===== src/rtl/serial_adder_if.sv =====
// Start/busy/done handshake plus operand and result buses of the bit-serial adder.
interface serial_adder_if #(
   parameter int WIDTH = 8
);
   logic             start;
   logic [WIDTH-1:0] a;
   logic [WIDTH-1:0] b;
   logic             cin;
   logic             busy;
   logic             done;
   logic [WIDTH-1:0] s;
   logic             c;

   modport master (output start, a, b, cin, input busy, done, s, c);
   modport slave  (input start, a, b, cin, output busy, done, s, c);
endinterface


===== src/rtl/serial_adder_fa.sv =====
// Combinational full adder built from two half adders; the carry flop lives in the caller.
module fa (
   input  logic a,
   input  logic b,
   input  logic ci,
   output logic s,
   output logic co
);

   logic p;
   logic g0;
   logic g1;

   ha u_ha0 (.a(a), .b(b),  .s(p), .co(g0));
   ha u_ha1 (.a(p), .b(ci), .s(s), .co(g1));

   assign co = g0 | g1;

endmodule


===== src/rtl/serial_adder_ha.sv =====
// Gate-level half adder: the basic cell the bit-serial datapath is built from.
module ha (
   input  logic a,
   input  logic b,
   output logic s,
   output logic co
);

   assign s  = a ^ b;
   assign co = a & b;

endmodule


===== src/rtl/serial_adder.sv =====
// Bit-serial adder: one sum bit per clock, LSB first, result {c,s} = a + b + cin after WIDTH cycles.
module serial_adder #(
   parameter int WIDTH = 8
) (
   input  logic           clk,
   input  logic           rst,
   serial_adder_if.slave  bus
);

   localparam logic ST_IDLE = 1'b0;
   localparam logic ST_RUN  = 1'b1;
   localparam int   CNT_W   = $clog2(WIDTH);
   localparam logic [CNT_W-1:0] CNT_LAST = CNT_W'(WIDTH - 1);

   logic             state_q, state_d;
   logic [WIDTH-1:0] a_sr_q, a_sr_d;
   logic [WIDTH-1:0] b_sr_q, b_sr_d;
   logic [WIDTH-1:0] sum_sr_q, sum_sr_d;
   logic             carry_q, carry_d;
   logic [CNT_W-1:0] cnt_q, cnt_d;
   logic [WIDTH-1:0] s_q, s_d;
   logic             c_q, c_d;
   logic             done_q, done_d;

   logic             fa_s;
   logic             fa_co;
   logic [WIDTH-1:0] sum_shifted;

   fa u_fa (.a(a_sr_q[0]), .b(b_sr_q[0]), .ci(carry_q), .s(fa_s), .co(fa_co));

   assign sum_shifted = {fa_s, sum_sr_q[WIDTH-1:1]};

   always_ff @(posedge clk or posedge rst) begin
      if (rst) begin
         state_q  <= ST_IDLE;
         a_sr_q   <= '0;
         b_sr_q   <= '0;
         sum_sr_q <= '0;
         carry_q  <= 1'b0;
         cnt_q    <= '0;
         s_q      <= '0;
         c_q      <= 1'b0;
         done_q   <= 1'b0;
      end else begin
         state_q  <= state_d;
         a_sr_q   <= a_sr_d;
         b_sr_q   <= b_sr_d;
         sum_sr_q <= sum_sr_d;
         carry_q  <= carry_d;
         cnt_q    <= cnt_d;
         s_q      <= s_d;
         c_q      <= c_d;
         done_q   <= done_d;
      end
   end

   always_comb begin
      state_d  = state_q;
      a_sr_d   = a_sr_q;
      b_sr_d   = b_sr_q;
      sum_sr_d = sum_sr_q;
      carry_d  = carry_q;
      cnt_d    = cnt_q;
      s_d      = s_q;
      c_d      = c_q;
      done_d   = 1'b0;
      case (state_q)
         ST_IDLE: begin
            if (bus.start) begin
               a_sr_d  = bus.a;
               b_sr_d  = bus.b;
               carry_d = bus.cin;
               cnt_d   = '0;
               state_d = ST_RUN;
            end
         end
         default: begin
            a_sr_d   = a_sr_q >> 1;
            b_sr_d   = b_sr_q >> 1;
            sum_sr_d = sum_shifted;
            carry_d  = fa_co;
            cnt_d    = cnt_q + CNT_W'(1);
            // The last bit goes straight to s so the result lands on the same edge as the final carry.
            if (cnt_q == CNT_LAST) begin
               s_d     = sum_shifted;
               c_d     = fa_co;
               done_d  = 1'b1;
               state_d = ST_IDLE;
            end
         end
      endcase
   end

   always_comb begin
      bus.busy = (state_q == ST_RUN);
      bus.done = done_q;
      bus.s    = s_q;
      bus.c    = c_q;
   end

endmodule


===== src/flat_wrapper.sv =====
// flat-port wrapper written by rule: the top's interface ports become plain ports
module serial_adder_flat 
#(
   parameter int WIDTH = 8
)
  (clk, rst, bus_start, bus_a, bus_b, bus_cin, bus_busy, bus_done, bus_s, bus_c);
  serial_adder_if #(.WIDTH(WIDTH)) bus_i ();
  input  logic clk;
  input  logic rst;
  input wire logic [$bits(bus_i.start)-1:0] bus_start;
  input wire logic [$bits(bus_i.a)-1:0] bus_a;
  input wire logic [$bits(bus_i.b)-1:0] bus_b;
  input wire logic [$bits(bus_i.cin)-1:0] bus_cin;
  output wire logic [$bits(bus_i.busy)-1:0] bus_busy;
  output wire logic [$bits(bus_i.done)-1:0] bus_done;
  output wire logic [$bits(bus_i.s)-1:0] bus_s;
  output wire logic [$bits(bus_i.c)-1:0] bus_c;
  assign bus_i.start = bus_start;
  assign bus_i.a = bus_a;
  assign bus_i.b = bus_b;
  assign bus_i.cin = bus_cin;
  assign bus_busy = bus_i.busy;
  assign bus_done = bus_i.done;
  assign bus_s = bus_i.s;
  assign bus_c = bus_i.c;
  serial_adder #(.WIDTH(WIDTH)) u_core (.clk(clk), .rst(rst), .bus(bus_i));
endmodule

===== config.mk =====
export PLATFORM = asap7
export DESIGN_NAME = serial_adder_flat
export DESIGN_NICKNAME = d
export VERILOG_FILES = /design/src/rtl/serial_adder_if.sv /design/src/rtl/serial_adder_fa.sv /design/src/rtl/serial_adder_ha.sv /design/src/rtl/serial_adder.sv /design/src/flat_wrapper.sv
export SDC_FILE = /design/constraint.sdc
export NUM_CORES = 1
export LEC_CHECK = 0
export BUFFER_PORTS_ARGS = -buffer_cell BUFx4_ASAP7_75t_R
export CAP_MARGIN = 5
export CORE_MARGIN = 1
export CORE_UTILIZATION = 61
export CORNER = TC
export DETAILED_ROUTE_END_ITERATION = 8
export GPL_TIMING_DRIVEN = 0
export PLACE_DENSITY_LB_ADDON = 0.12
export RECOVER_POWER = 25
export SLEW_MARGIN = 25
export SYNTH_ARGS = -nofsm -noshare
export SYNTH_HDL_FRONTEND = slang
export SYNTH_SLANG_ARGS = --single-unit

===== constraint.sdc =====
# times in ps, capacitances in fF
create_clock -name clk -period 620 [get_ports clk]
set_input_delay 62 -clock clk [delete_from_list [all_inputs] [get_ports clk]]
set_output_delay 62 -clock clk [all_outputs]
set_load 3 [all_outputs]

===== asap7_excerpts/config.mk =====
# Excerpt of asap7/config.mk
# A value set with ?= is a default, which the design's own settings replace.
export DONT_USE_CELLS          = *x1p*_ASAP7* *xp*_ASAP7*
export DONT_USE_CELLS          += SDF* ICG*
export MIN_ROUTING_LAYER       ?= M2
export MIN_CLK_ROUTING_LAYER   ?= M4
export MAX_ROUTING_LAYER       ?= M7

===== asap7_excerpts/tech.lef =====
# Excerpt of asap7/lef/asap7_tech_1x_201209.lef
LAYER M1
  TYPE ROUTING ;
  DIRECTION VERTICAL ;
  PITCH 0.036 ;
  WIDTH 0.018 ;
END M1
LAYER M2
  TYPE ROUTING ;
  DIRECTION HORIZONTAL ;
  WIDTH 0.018 ;
  PITCH 0.045 0.036 ;
END M2
LAYER M3
  TYPE ROUTING ;
  DIRECTION VERTICAL ;
  PITCH 0.036 ;
  WIDTH 0.018 ;
END M3
LAYER M4
  TYPE ROUTING ;
  DIRECTION HORIZONTAL ;
  PITCH 0.048 ;
  WIDTH 0.024 ;
END M4
LAYER M5
  TYPE ROUTING ;
  DIRECTION VERTICAL ;
  PITCH 0.048 ;
  WIDTH 0.024 ;
END M5
LAYER M6
  TYPE ROUTING ;
  DIRECTION HORIZONTAL ;
  PITCH 0.064 ;
  WIDTH 0.032 ;
END M6
LAYER M7
  TYPE ROUTING ;
  DIRECTION VERTICAL ;
  PITCH 0.064 ;
  WIDTH 0.032 ;
  TYPE ROUTING ;
  DIRECTION VERTICAL ;
END M7
# Excerpt of asap7/lef/asap7sc7p5t_28_R_1x_220121a.lef
SITE asap7sc7p5t
  CLASS CORE ;
  SIZE 0.054 BY 0.270 ;
END asap7sc7p5t

===== asap7_excerpts/setRC.tcl =====
# Excerpt of asap7/setRC.tcl
# Resistance in kohm and capacitance in fF, per um of wire. Final timing uses extracted values instead.
set_layer_rc -layer M2 -resistance 4.62311E-02 -capacitance 1.84542E-01
set_layer_rc -layer M3 -resistance 3.63251E-02 -capacitance 1.53955E-01
set_layer_rc -layer M4 -resistance 2.03083E-02 -capacitance 1.89434E-01
set_layer_rc -layer M5 -resistance 1.93005E-02 -capacitance 1.71593E-01
set_layer_rc -layer M6 -resistance 1.18619E-02 -capacitance 1.76146E-01
set_layer_rc -layer M7 -resistance 1.25311E-02 -capacitance 1.47030E-01
set_wire_rc -signal -resistance 3.23151E-02 -capacitance 1.73323E-01
set_wire_rc -clock -resistance 5.13971E-02 -capacitance 1.44549E-01

===== asap7_excerpts/cells.lib =====
/* An excerpt, not the whole library; the values are those that the flow read. Cells: for some kinds
   of gate, the type with the most instances after synthesis of the first run. It also covers part
   of the worst setup path after layout of the first run. Delay tables are given for some arcs of
   that path, cut to the rows and columns near its slews and loads. Units and nominal conditions,
   the same in each file, are given once. Everything else is left out. */
/* asap7/lib/NLDM/asap7sc7p5t_AO_RVT_TT_nldm_211120.lib.gz */
library (asap7sc7p5t_AO_RVT_TT_nldm_211120) {
  delay_model : table_lookup;
  capacitive_load_unit (1,ff);
  leakage_power_unit : "1pW";
  time_unit : "1ps";
  voltage_unit : "1V";
  nom_temperature : 25;
  nom_voltage : 0.7;
  operating_conditions (PVT_0P7V_25C) {
    process : 1;
    temperature : 25;
    voltage : 0.7;
  }
  cell (AOI21x1_ASAP7_75t_R) {
    area : 0.11664;
    leakage_power () {
      value : 126.959;
    }
    pin (Y) {
      direction : output;
      function : "(!A1 * !B) + (!A2 * !B)";
      max_capacitance : 23.04;
    }
    pin (A1) {
      direction : input;
      capacitance : 1.11252;
      rise_capacitance : 1.09883;
      fall_capacitance : 1.11252;
    }
    pin (A2) {
      direction : input;
      capacitance : 0.963289;
      rise_capacitance : 0.963289;
      fall_capacitance : 0.962465;
    }
    pin (B) {
      direction : input;
      capacitance : 1.13437;
      rise_capacitance : 1.13437;
      fall_capacitance : 1.1324;
    }
  }
}
/* asap7/lib/NLDM/asap7sc7p5t_INVBUF_RVT_TT_nldm_220122.lib.gz */
library (asap7sc7p5t_INVBUF_RVT_TT_nldm_211120) {
  lu_table_template (delay_template_7x7_x1) {
    variable_1 : input_net_transition;
    variable_2 : total_output_net_capacitance;
  }
  cell (BUFx2_ASAP7_75t_R) {
    area : 0.0729;
    pin (Y) {
      direction : output;
      function : "A";
      max_capacitance : 92.16;
      timing () {
        related_pin : "A";
        timing_sense : positive_unate;
        timing_type : combinational;
        cell_rise (delay_template_7x7_x1) {
          index_1 ("20, 40");
          index_2 ("5.76, 11.52");
          values ( \
            "31.5351, 43.0399", \
            "37.1229, 48.6769" \
          );
        }
      }
    }
    pin (A) {
      direction : input;
      capacitance : 0.534279;
      rise_capacitance : 0.534279;
      fall_capacitance : 0.53423;
    }
  }
  cell (BUFx4_ASAP7_75t_R) {
    area : 0.10206;
    pin (Y) {
      direction : output;
      function : "A";
      max_capacitance : 184.32;
      timing () {
        related_pin : "A";
        timing_sense : positive_unate;
        timing_type : combinational;
        cell_rise (delay_template_7x7_x1) {
          index_1 ("40, 80");
          index_2 ("2.88, 5.76");
          values ( \
            "35.6106, 39.4194", \
            "45.6689, 49.6695" \
          );
        }
      }
    }
    pin (A) {
      direction : input;
      capacitance : 0.538751;
      rise_capacitance : 0.538751;
      fall_capacitance : 0.538594;
    }
  }
  cell (INVx1_ASAP7_75t_R) {
    area : 0.04374;
    leakage_power () {
      value : 51.1588;
    }
    pin (Y) {
      direction : output;
      function : "!A";
      max_capacitance : 46.08;
      timing () {
        related_pin : "A";
        timing_sense : negative_unate;
        timing_type : combinational;
        cell_rise (delay_template_7x7_x1) {
          index_1 ("40, 80");
          index_2 ("1.44, 2.88");
          values ( \
            "20.6986, 28.2361", \
            "28.1233, 38.7407" \
          );
        }
      }
    }
    pin (A) {
      direction : input;
      capacitance : 0.619928;
      rise_capacitance : 0.619928;
      fall_capacitance : 0.619647;
    }
  }
}
/* asap7/lib/NLDM/asap7sc7p5t_SEQ_RVT_TT_nldm_220123.lib */
library (asap7sc7p5t_SEQ_RVT_TT_nldm_220123) {
  lu_table_template (delay_template_7x7) {
    variable_1 : input_net_transition;
    variable_2 : total_output_net_capacitance;
  }
  cell (DFFASRHQNx1_ASAP7_75t_R) {
    area : 0.37908;
    leakage_power () {
      value : 288.555;
    }
    pin (QN) {
      direction : output;
      function : "IQN";
      max_capacitance : 46.08;
      timing () {
        related_pin : "CLK";
        timing_sense : non_unate;
        timing_type : rising_edge;
        cell_fall (delay_template_7x7) {
          index_1 ("10, 20, 40");
          index_2 ("2.88, 5.76");
          values ( \
            "68.9454, 82.3745", \
            "72.3062, 85.7377", \
            "77.9739, 91.4094" \
          );
        }
      }
    }
    pin (CLK) {
      direction : input;
      capacitance : 0.462899;
      rise_capacitance : 0.462899;
      fall_capacitance : 0.461096;
    }
    pin (D) {
      direction : input;
      capacitance : 0.561679;
      rise_capacitance : 0.561679;
      fall_capacitance : 0.558755;
    }
    pin (RESETN) {
      direction : input;
      capacitance : 0.73979;
      rise_capacitance : 0.73979;
      fall_capacitance : 0.737324;
    }
    pin (SETN) {
      direction : input;
      capacitance : 1.07945;
      rise_capacitance : 1.07724;
      fall_capacitance : 1.07945;
    }
    ff (IQN,IQNN) {
      clear : "!SETN";
      clocked_on : "CLK";
      next_state : "!D";
      preset : "!RESETN";
    }
  }
}
/* asap7/lib/NLDM/asap7sc7p5t_SIMPLE_RVT_TT_nldm_211120.lib.gz */
library (asap7sc7p5t_SIMPLE_RVT_TT_nldm_211120) {
  cell (NAND2x1_ASAP7_75t_R) {
    area : 0.08748;
    leakage_power () {
      value : 91.2355;
    }
    pin (Y) {
      direction : output;
      function : "(!A) + (!B)";
      max_capacitance : 46.08;
    }
    pin (A) {
      direction : input;
      capacitance : 0.990183;
      rise_capacitance : 0.990183;
      fall_capacitance : 0.953971;
    }
    pin (B) {
      direction : input;
      capacitance : 0.990331;
      rise_capacitance : 0.988843;
      fall_capacitance : 0.990331;
    }
  }
}

# Word level (Yosys, flattened, before mapping)
# Index checks and enable logic that the tools add are counted.
[totals]
word_cells = 31
out_inout_bits = 11
in_bits = 20
ff_bits = 39
[op_classes]
bitwise = 5
addsub = 1
reduce_logical = 2
eq_ne = 1
mux = 13
[ops]
columns = ["operator", "count"]
rows = [
  ["$mux W8", 4],
  ["$mux W1", 7],
  ["$mux W3", 2],
  ["$add A3 B1 Y3 const B", 1],
  ["$eq A3 B3 Y1 const B", 1],
  ["$and A1 B1 Y1", 2],
  ["$reduce_and A2 Y1", 1],
  ["$reduce_bool A2 Y1", 1],
  ["$xor A1 B1 Y1", 2],
  ["$or A1 B1 Y1", 1],
]

# Longest topological paths before layout
# Gate-level depths: netlist of the first run.
[logic_depth]
ltp_word = 4
depth_mapped = 5
depth_no_buf = 5

# By module
# Synthesis of the first run repeated with hierarchy kept, for this count alone.
[unflattened]
cells_unflattened = 169
hier_area_um2 = 26.361
[by_module_without_submodules]
columns = ["mod", "instances", "seq_area_each_um2", "cells_each", "area_each_um2"]
rows = [
  ["serial_adder", 1, 14.405, 164, 25.661],
  ["ha", 2, 0.000, 2, 0.262],
  ["fa", 1, 0.000, 1, 0.175],
]

# Worst setup path before layout of the first run
# Ideal clock, no wire load.
[synth_path]
path_kind = "register to register"
from = "register u_core.cnt_q[0]"
to = "register u_core.c_q (netlist: u_core.bus.c)"
stages_incl_launch_ff = 5
period_less_slack_ps = 206.7
required_ps = 594.8
setup_time_ps = 25.2
slack_ps = 413.3
t_arrival_ps = 181.5
cell_sequence = "DFFASRHQNx1 OR4x2 BUFx6f AND2x2 AOI21x1"
[synth_via]
elab_chain_len = 2
[synth_lines]
columns = ["element", "line_no", "rtl"]
rows = [
  ["start: declaration", "serial_adder.sv:20", "logic [CNT_W-1:0] cnt_q, cnt_d;"],
  ["start signal: assignment", "serial_adder.sv:50", "cnt_q <= cnt_d;"],
  ["$eq A3 B3 Y1", "serial_adder.sv:84", "if (cnt_q == CNT_LAST) begin"],
  ["$reduce_and A2 Y1 (no source line)", "n/a", ""],
  ["end signal: assignment", "serial_adder.sv:42", "c_q <= 1'b0;"],
  ["end signal: assignment", "serial_adder.sv:52", "c_q <= c_d;"],
  ["end: declaration", "serial_adder.sv:22", "logic c_q, c_d;"],
]
# No other way between the ends.
# A chain may end at the register's enable or synchronous reset.

# Final worst setup path of the first run
[layout_path]
from = "register u_core.state_q (netlist: u_core.bus.busy)"
to = "output port bus_busy"
[layout_rtl]
columns = ["element", "line_no", "rtl"]
rows = [
  ["start: declaration", "serial_adder.sv:15", "logic state_q, state_d;"],
  ["start signal: assignment", "serial_adder.sv:45", "state_q <= state_d;"],
  ["end: declaration", "flat_wrapper.sv:14", "output wire logic [$bits(bus_i.busy)-1:0] bus_busy;"],
]
# No word-level cell between the ends.

# Use of the excerpt's cells after synthesis of the first run
[synth_cells_by_type]
columns = ["cell", "count", "area_um2"]
rows = [
  ["DFFASRHQNx1", 38, 14.405],
  ["NAND2x1", 24, 2.100],
  ["INVx1", 24, 1.050],
  ["AOI21x1", 17, 1.983],
  ["BUFx2", 6, 0.437],
  ["other types (18)", 58, 6.109],
  ["total", 167, 26.084],
]

# Cell delays on the worst setup path of the routed design of the first run
# Extracted parasitics: loads include the wires, and delays are computed at the effective capacitance, not at the whole load.
[layout_path_start]
path_kind = "register to output"
launch_clock_arrival_ps = 52.8
[layout_arcs]
columns = ["cell", "pins", "edges", "input_wire_delay_ps", "input_slew_ps", "load_cap_fF", "arc_delay_ps", "out_arrival_ps"]
rows = [
  ["DFFASRHQNx1", "CLK->QN", "rise->fall", 0.0, 35.8, 5.39, 88.0, 140.9],
  ["INVx1", "A->Y", "fall->rise", 0.8, 56.6, 2.26, 28.7, 170.5],
  ["BUFx2", "A->Y", "rise->rise", 0.1, 34.2, 11.33, 45.1, 215.7],
  ["BUFx4", "A->Y", "rise->rise", 3.2, 57.7, 3.21, 40.4, 259.3],
]
[layout_path_end]
t_arrival_ps = 259.7
required_ps = 558.0
slack_ps = 298.3

==> flow_metrics.env, run 1 <==
export IMPL_portBuffers=29
export IMPL_top_layer_used="M5"
export IMPL_clk_pin_slew_worst_paths_ps=36
export IMPL_avgViaCountPerCell=6.024
export IMPL_numClockSinks=38
export IMPL_cts_setup_buffers=0
export IMPL_cp_endpoint="bus_busy"
export IMPL_power_density_nw_per_um2=10700
export IMPL_area_growth_pct=25.32
export IMPL_holdWs_ps=40.29
export IMPL_netlist_instances=167
export IMPL_cp_start_kind="register"
export IMPL_synth_warnings=1
export IMPL_netlist_area_sq_um=26.08
export IMPL_rsz0062_at_grt="no"
export IMPL_setup_slack_ps=298.3
export IMPL_insertion_delay_ps=54
export IMPL_via_count=1729
export IMPL_wl_m2_microns=155
export IMPL_grt_pass1_wl_microns=762
export IMPL_dieArea_sq_um=72.91
export IMPL_cts_hold_fix_buffers=0
export IMPL_htreeDepth=2
export IMPL_wl_per_cell_microns=1.610
export IMPL_rr_worst_depth=4
export IMPL_cts_buffers=5
export IMPL_grt_max_degree=39
export IMPL_routed_wl_microns=462
export IMPL_power_leakage_nw=22.06
export IMPL_setup_viol=0
export IMPL_utilization_pct=81.23
export IMPL_detailed_place_hpwl_microns=349.7
export IMPL_grt_usage_pct=8.665
export IMPL_final_area_sq_um=32.69
export IMPL_wl_m3_microns=244
export IMPL_avgSynthCellArea_sq_um=0.1562
export IMPL_tns_ps=0
export IMPL_dr_pass1_iters=3
export IMPL_drtAntennaViolNets=0
export IMPL_maxCapViolCount=0
export IMPL_core_area_sq_um=40.24
export IMPL_endpoint_kind="primary output"
export IMPL_diodes=0
export IMPL_outcome="finished, final reports clean"
export IMPL_start_util_pct=64.82
export IMPL_final_period_utilization_pct=51.88
export IMPL_finalNetCount=261
export IMPL_r2r_end="u_core.cnt_q[1]$_DFFE_PP0P_"
export IMPL_drc_errors=0
export IMPL_die_y_microns=8.539
export IMPL_worst_r2r_setup_slack_ps=396
export IMPL_dpl_worst_slack_ps=364.2
export IMPL_drt_iter0_drc=42
export IMPL_synth_seq_cells=38
export IMPL_wl_m4_microns=35
export IMPL_drive_gt1_share_pct=37.76
export IMPL_regToRegStartpoint="u_core.bus.busy$_DFF_PP0_"
export IMPL_peakVddDrop_v=0.003346
export IMPL_fin_skew_ps=4.822
export IMPL_grt_ovfl_total=0
export IMPL_fmax_mhz=3109
export IMPL_cts_tree="built"
export IMPL_die_width_microns=8.539
export IMPL_cp_arrival_ps=260
export IMPL_cts_root_buf="BUFx2"
export IMPL_hold_path_class="input port to register"
export IMPL_rows=23
export IMPL_final_min_clock_period_ps=321.7
export IMPL_yosysUniqueCellTypes=23
export IMPL_path_class="register to primary output"
export IMPL_place_congestion=0.5054
export IMPL_grt_pass1_vias=1678
export IMPL_startpoint="u_core.bus.busy$_DFF_PP0_"
export IMPL_io_pins=31
export IMPL_timing_max_slew_rel_slack_pct=2.635
export IMPL_hold_violations=0
export IMPL_synth_seq_area_share_pct=55.23
export IMPL_cts_buffer_depth=2
export IMPL_worstPathMaxFanout=10
export IMPL_ctsResizeCount=0
export IMPL_drv_slew=0
export IMPL_crit_required_ps=558
export IMPL_place_area_sq_um=32.02
export IMPL_hp_start="bus_b[7]"
export IMPL_worst_pin_slew_ps=311.6
-- state kept, by name, summed over array words and instances (netlist names), 3 cells and up --
signal / count
u_core.cnt_q: 3
u_core.bus.s: 8
u_core.b_sr_q: 8
u_core.a_sr_q: 8
u_core.sum_sr_q: 7
-- how the worst min path moves through the flow --
stage                                         to  slack [ps]  depth (start not counted)
floorplan           u_core.a_sr_q[5]$_DFFE_PP0P_          54                          1
global placement    u_core.b_sr_q[2]$_DFFE_PP0P_          55                          1
detailed placement  u_core.b_sr_q[2]$_DFFE_PP0P_          56                          1
CTS                 u_core.b_sr_q[7]$_DFFE_PP0P_          40                          2
global route        u_core.b_sr_q[7]$_DFFE_PP0P_          37                          2
finish              u_core.b_sr_q[7]$_DFFE_PP0P_          40                          2
-- layer usage --
metal  GRT usage, %  up-vias
M2            18.29      960
M7                0        -
M5            3.472        0
M1                -      647
M3            17.89      100
M4            2.955       22
M6                0        0
-- cell usage in the layout, fill, tap and decap left out, types with 7 or more instances in the layout --
cell type     n
AOI21x1      17
BUFx2        11
BUFx4        29
DFFASRHQNx1  38
INVx1        24
NAND2x1      24
OA211x2      17
OA21x2       15
OR2x2         7
TIEHIx1      38
-- Yosys cell counts (all sizes together) --
master     number  area [sq um]
INV            25         1.108
OR3             2        0.1750
TIEHI           1       0.04374
DFFASRHQN      38         14.41
AO32            1        0.1166
AO21            1       0.08748
NAND2          24         2.100
FA              1        0.2041
BUF            10        0.8748
OAI21           2        0.2333
AOI21          17         1.983
XNOR2           1        0.1604
NOR2            1       0.08748
OA21           15         1.531
OR4             1        0.1166
AND2            2        0.1750
AND3            1       0.08748
OA211          17         1.983
OR2             7        0.6124
-- cells by family after synthesis --
family	count (synthesis)	share of synthesized area, %
AOI/OAI and AO/OA	53	22.75
adders and majority gates	1	0.7826
buffers and inverters	35	7.602
other	1	0.1677
DFF	38	55.23
and+or+nand+nor	38	12.86
xor gates and xnor gates	1	0.6149
-- cell type report --
type	instances	area, sq um
tie cells	38	1.662
clock buffers	6	0.5395
multi-input cells	93	9.652
clock inverters	2	0.1458
repair buffers	29	2.960
flip-flops and latches	38	14.41
fillers	203	7.552
plain buffers	10	0.8748
well taps	46	1.341
inverters	25	1.108
-- critical path, cell delays in order (launching register included) --
cell,delay [ps]
DFFASRHQNx1,88
INVx1,29
BUFx2,45
BUFx4,40
-- power by group --
| group | leakage [nW] | internal (mW) | switching, mW |
|---|---|---|---|
| clock | 0.733 | 0.0149 | 0.0246 |
| sequential | 6.79 | 0.125 | 0.0259 |
| combinational | 14.5 | 0.0813 | 0.0783 |
-- stage by stage --
stage               cells  power, mW
floorplan             204     0.2765
global placement      279     0.3071
detailed placement    279     0.3125
CTS                   287     0.3502
global route          287     0.3610
finish                287     0.3498
No activity file was read; power rests on OpenSTA's default activity.
==> run 2, diff against run 1 <==
--- a/config.mk
+++ b/config.mk
@@ -5,10 +5,11 @@
 export SDC_FILE = /design/constraint.sdc
 export NUM_CORES = 1
 export LEC_CHECK = 0
+export ABC_AREA = 1
 export BUFFER_PORTS_ARGS = -buffer_cell BUFx4_ASAP7_75t_R
 export CAP_MARGIN = 5
 export CORE_MARGIN = 1
-export CORE_UTILIZATION = 61
+export CORE_UTILIZATION = 52
 export CORNER = TC
 export DETAILED_ROUTE_END_ITERATION = 8
 export GPL_TIMING_DRIVEN = 0
==> constraint.sdc (replaced) <==
# times in ps, capacitances in fF
create_clock -name clk -period 260 [get_ports clk]
set_input_delay 26 -clock clk [delete_from_list [all_inputs] [get_ports clk]]
set_output_delay 26 -clock clk [all_outputs]
set_load 3 [all_outputs]
==> flow_metrics.env, run 2 <==
export IMPL_die_width_microns=9.441
export IMPL_mostFrequentLayoutCells="40 x NAND2x1, 39 x INVx1, 38 x DFFASRHQNx1, 38 x TIEHIx1, 30 x BUFx4"
export IMPL_maxCapViolCount=0
export IMPL_fillers=300
export IMPL_dpl_worst_slack_ps=35.61
export IMPL_cts_buffer_depth=2
export IMPL_tns_ps=0
export IMPL_clk_pin_slew_worst_paths_ps=34
export IMPL_start_util_pct=53.39
export IMPL_die_y_microns=9.441
export IMPL_synth_warnings=1
export IMPL_synth_simple_area_share_pct=22.78
export IMPL_synth_xor_area_share_pct=0
export IMPL_netlist_instances=190
export IMPL_cts_tree="built"
export IMPL_ys_flop_type="DFFASRHQNx1"
export IMPL_fin_total_pwr_mw=0.7779
export IMPL_htreeDepth=2
export IMPL_portBuffers=30
export IMPL_avgSynthCellArea_sq_um=0.1516
export IMPL_cp_start_kind="register"
export IMPL_grt_pass1_wl_microns=787
export IMPL_finalNetCount=303
export IMPL_r2r_end="u_core.a_sr_q[2]$_DFFE_PP0P_"
export IMPL_synthAdderAreaFrac_pct=0.7089
export IMPL_insertion_delay_ps=53
export IMPL_hp_start="bus_start"
export IMPL_rsz0062_at_grt="no"
export IMPL_setup_slack_ps=12.08
export IMPL_synth_compound_area_share_pct=16.10
export IMPL_yosysUniqueCellTypes=23
export IMPL_crit_required_ps=296
export IMPL_dr_pass1_iters=3
export IMPL_async_flop_share_pct=100.0
export IMPL_holdPathEnd="u_core.cnt_q[1]$_DFFE_PP0P_"
export IMPL_cp_arrival_ps=283
export IMPL_dieArea_sq_um=89.13
export IMPL_rr_worst_depth=5
export IMPL_power_leakage_nw=24.86
export IMPL_place_congestion=0.5247
export IMPL_diodes=0
export IMPL_final_min_clock_period_ps=247.9
export IMPL_yosysTopAreaCell="DFFASRHQNx1"
export IMPL_cts_buffers=5
export IMPL_holdWs_ps=6.472
export IMPL_hold_path_class="input port to register"
export IMPL_grt_use_m4_pct=2.960
export IMPL_worstPathMaxFanout=17
export IMPL_synth_area_leaders="DFFASRHQNx1 50%, NAND2x1 12%, AOI22x1 7.6%"
export IMPL_timing_max_slew_rel_slack_pct=53.38
export IMPL_synth_seq_cells=38
export IMPL_yosysMostFrequentCell="NAND2x1"
export IMPL_grt_ovfl_total=0
export IMPL_min_path_cells=3
export IMPL_gr_max_usage_layer="M3"
export IMPL_peakVddDrop_v=0.004294
export IMPL_synth_top_area_share_pct=50.03
export IMPL_grt_util_m3_pct=14.55
export IMPL_via_count=1835
export IMPL_grt_usage_pct=6.951
export IMPL_synth_comb_area_leader="simple AND/OR/NAND/NOR gates"
export IMPL_routed_wl_microns=455
export IMPL_final_common_cell="NAND2x1"
export IMPL_netlist_area_sq_um=28.80
export IMPL_numClockSinks=38
export IMPL_drc_errors=0
export IMPL_drv_slew=0
export IMPL_drive_gt1_share_pct=26.15
export IMPL_cts_setup_buffers=0
export IMPL_ys_top_cells_by_count="40 x NAND2x1, 39 x INVx1, 38 x DFFASRHQNx1"
export IMPL_wl_per_cell_microns=1.350
export IMPL_fin_skew_ps=4.281
export IMPL_worst_pin_slew_ps=149.2
export IMPL_endpoint_kind="register"
export IMPL_detailed_place_hpwl_microns=322
export IMPL_grt_pass1_vias=1892
export IMPL_hold_violations=0
export IMPL_drt_iter0_drc=11
export IMPL_avgViaCountPerCell=5.445
export IMPL_fmax_mhz=4034
export IMPL_rows=27
export IMPL_grt_max_degree=22
export IMPL_core_area_sq_um=53.93
export IMPL_regToRegStartpoint="u_core.bus.busy$_DFF_PP0_"
export IMPL_path_class="register to register"
export IMPL_io_pins=31
export IMPL_worst_r2r_setup_slack_ps=12
export IMPL_m2_usage_pct=13.92
export IMPL_cts_root_buf="BUFx2"
export IMPL_setup_viol=0
export IMPL_drtAntennaViolNets=0
export IMPL_synth_seq_area_share_pct=50.03
export IMPL_outcome="finished, final reports clean"
export IMPL_area_growth_pct=29.36
export IMPL_final_period_utilization_pct=95.35
export IMPL_ctsResizeCount=0
export IMPL_power_density_nw_per_um2=20880
run 2: cell count changes after synthesis, sizes merged, moves of 9 or more:
cell / before / now
AOI22: 0 / 15
NOR2: 1 / 12
NAND2: 24 / 41
AOI21: 17 / 1
OA21: 15 / 2
OA211: 17 / 0
INV: 25 / 40
NAND3: 0 / 9
run 2: where the power goes:
part           switching (mW)  total [mW]  internal [mW]
sequential             0.0334       0.281          0.248
clock                  0.0552       0.113         0.0580
combinational           0.235       0.384          0.149
run 2: layer usage:
| metal | share of wire [%] | routed length [microns] |
|---|---|---|
| M2 | 37 | 167 |
| M3 | 52 | 235 |
| M4 | 7.5 | 34 |
| M5 | 3.7 | 17 |
| M6 | 0 | 0 |
| M7 | 0 | 0 |
run 2: area by class of cell:
cell class | count | area, sq um | share of cell area (%)
tap | 54 | 1.575 | 4.227
tie | 38 | 1.662 | 4.462
inverter | 40 | 1.793 | 4.814
clock buffer | 8 | 0.8894 | 2.387
sequential | 38 | 14.41 | 38.67
multi-input combinational | 102 | 11.40 | 30.61
timing repair buffer | 49 | 4.447 | 11.94
buffer | 8 | 1.079 | 2.896
run 2: cells by family (layout without fill, tap and decap cells):
group / after synthesis / count (layout)
buf+inv: 49 / 105
fa+ha+maj: 1 / 1
flops: 38 / 38
compound gates: 37 / 37
simple gates: 64 / 64
other cells: 1 / 38
run 2: worst max-delay path: stages, from the launching register on:
cell and delay, ps:
DFFASRHQNx1 78, INVx4 33, NOR2x2 43, BUFx3 41, NAND2x1 14, NAND2x1 15
run 2: worst max path at each step:
stage / endpoint / from / slack (ps) / depth (start not counted)
after detailed placement: u_core.a_sr_q[5]$_DFFE_PP0P_ / u_core.bus.busy$_DFF_PP0_ / 36 / 5
final: u_core.a_sr_q[2]$_DFFE_PP0P_ / u_core.bus.busy$_DFF_PP0_ / 12 / 5
after global routing: u_core.a_sr_q[4]$_DFFE_PP0P_ / u_core.bus.busy$_DFF_PP0_ / 3 / 5
after floorplan: u_core.bus.c$_DFFE_PP0P_ / u_core.bus.busy$_DFF_PP0_ / 54 / 5
after CTS: u_core.a_sr_q[2]$_DFFE_PP0P_ / u_core.bus.busy$_DFF_PP0_ / 13 / 5
after global placement: u_core.a_sr_q[2]$_DFFE_PP0P_ / u_core.bus.busy$_DFF_PP0_ / 36 / 5
run 2: metrics by stage:
| stage | cells | area [sq um] | utilization (%) |
|---|---|---|---|
| 6_report | 337 | 37.25 | 69.07 |
| 2_1_floorplan | 227 | 30.41 | - |
| 5_1_grt | 337 | 37.25 | 69.07 |
| 3_5_place_dp | 312 | 35.33 | 65.50 |
| 4_1_cts | 337 | 37.46 | 69.45 |
| 3_3_place_gp | 311 | 35.05 | 64.99 |
run 2: what timing repair did:
item                                   in CTS  in global routing
endpoints found under the hold margin      34                  0
hold buffers                               18                  0
setup endpoints to repair                   1                  0
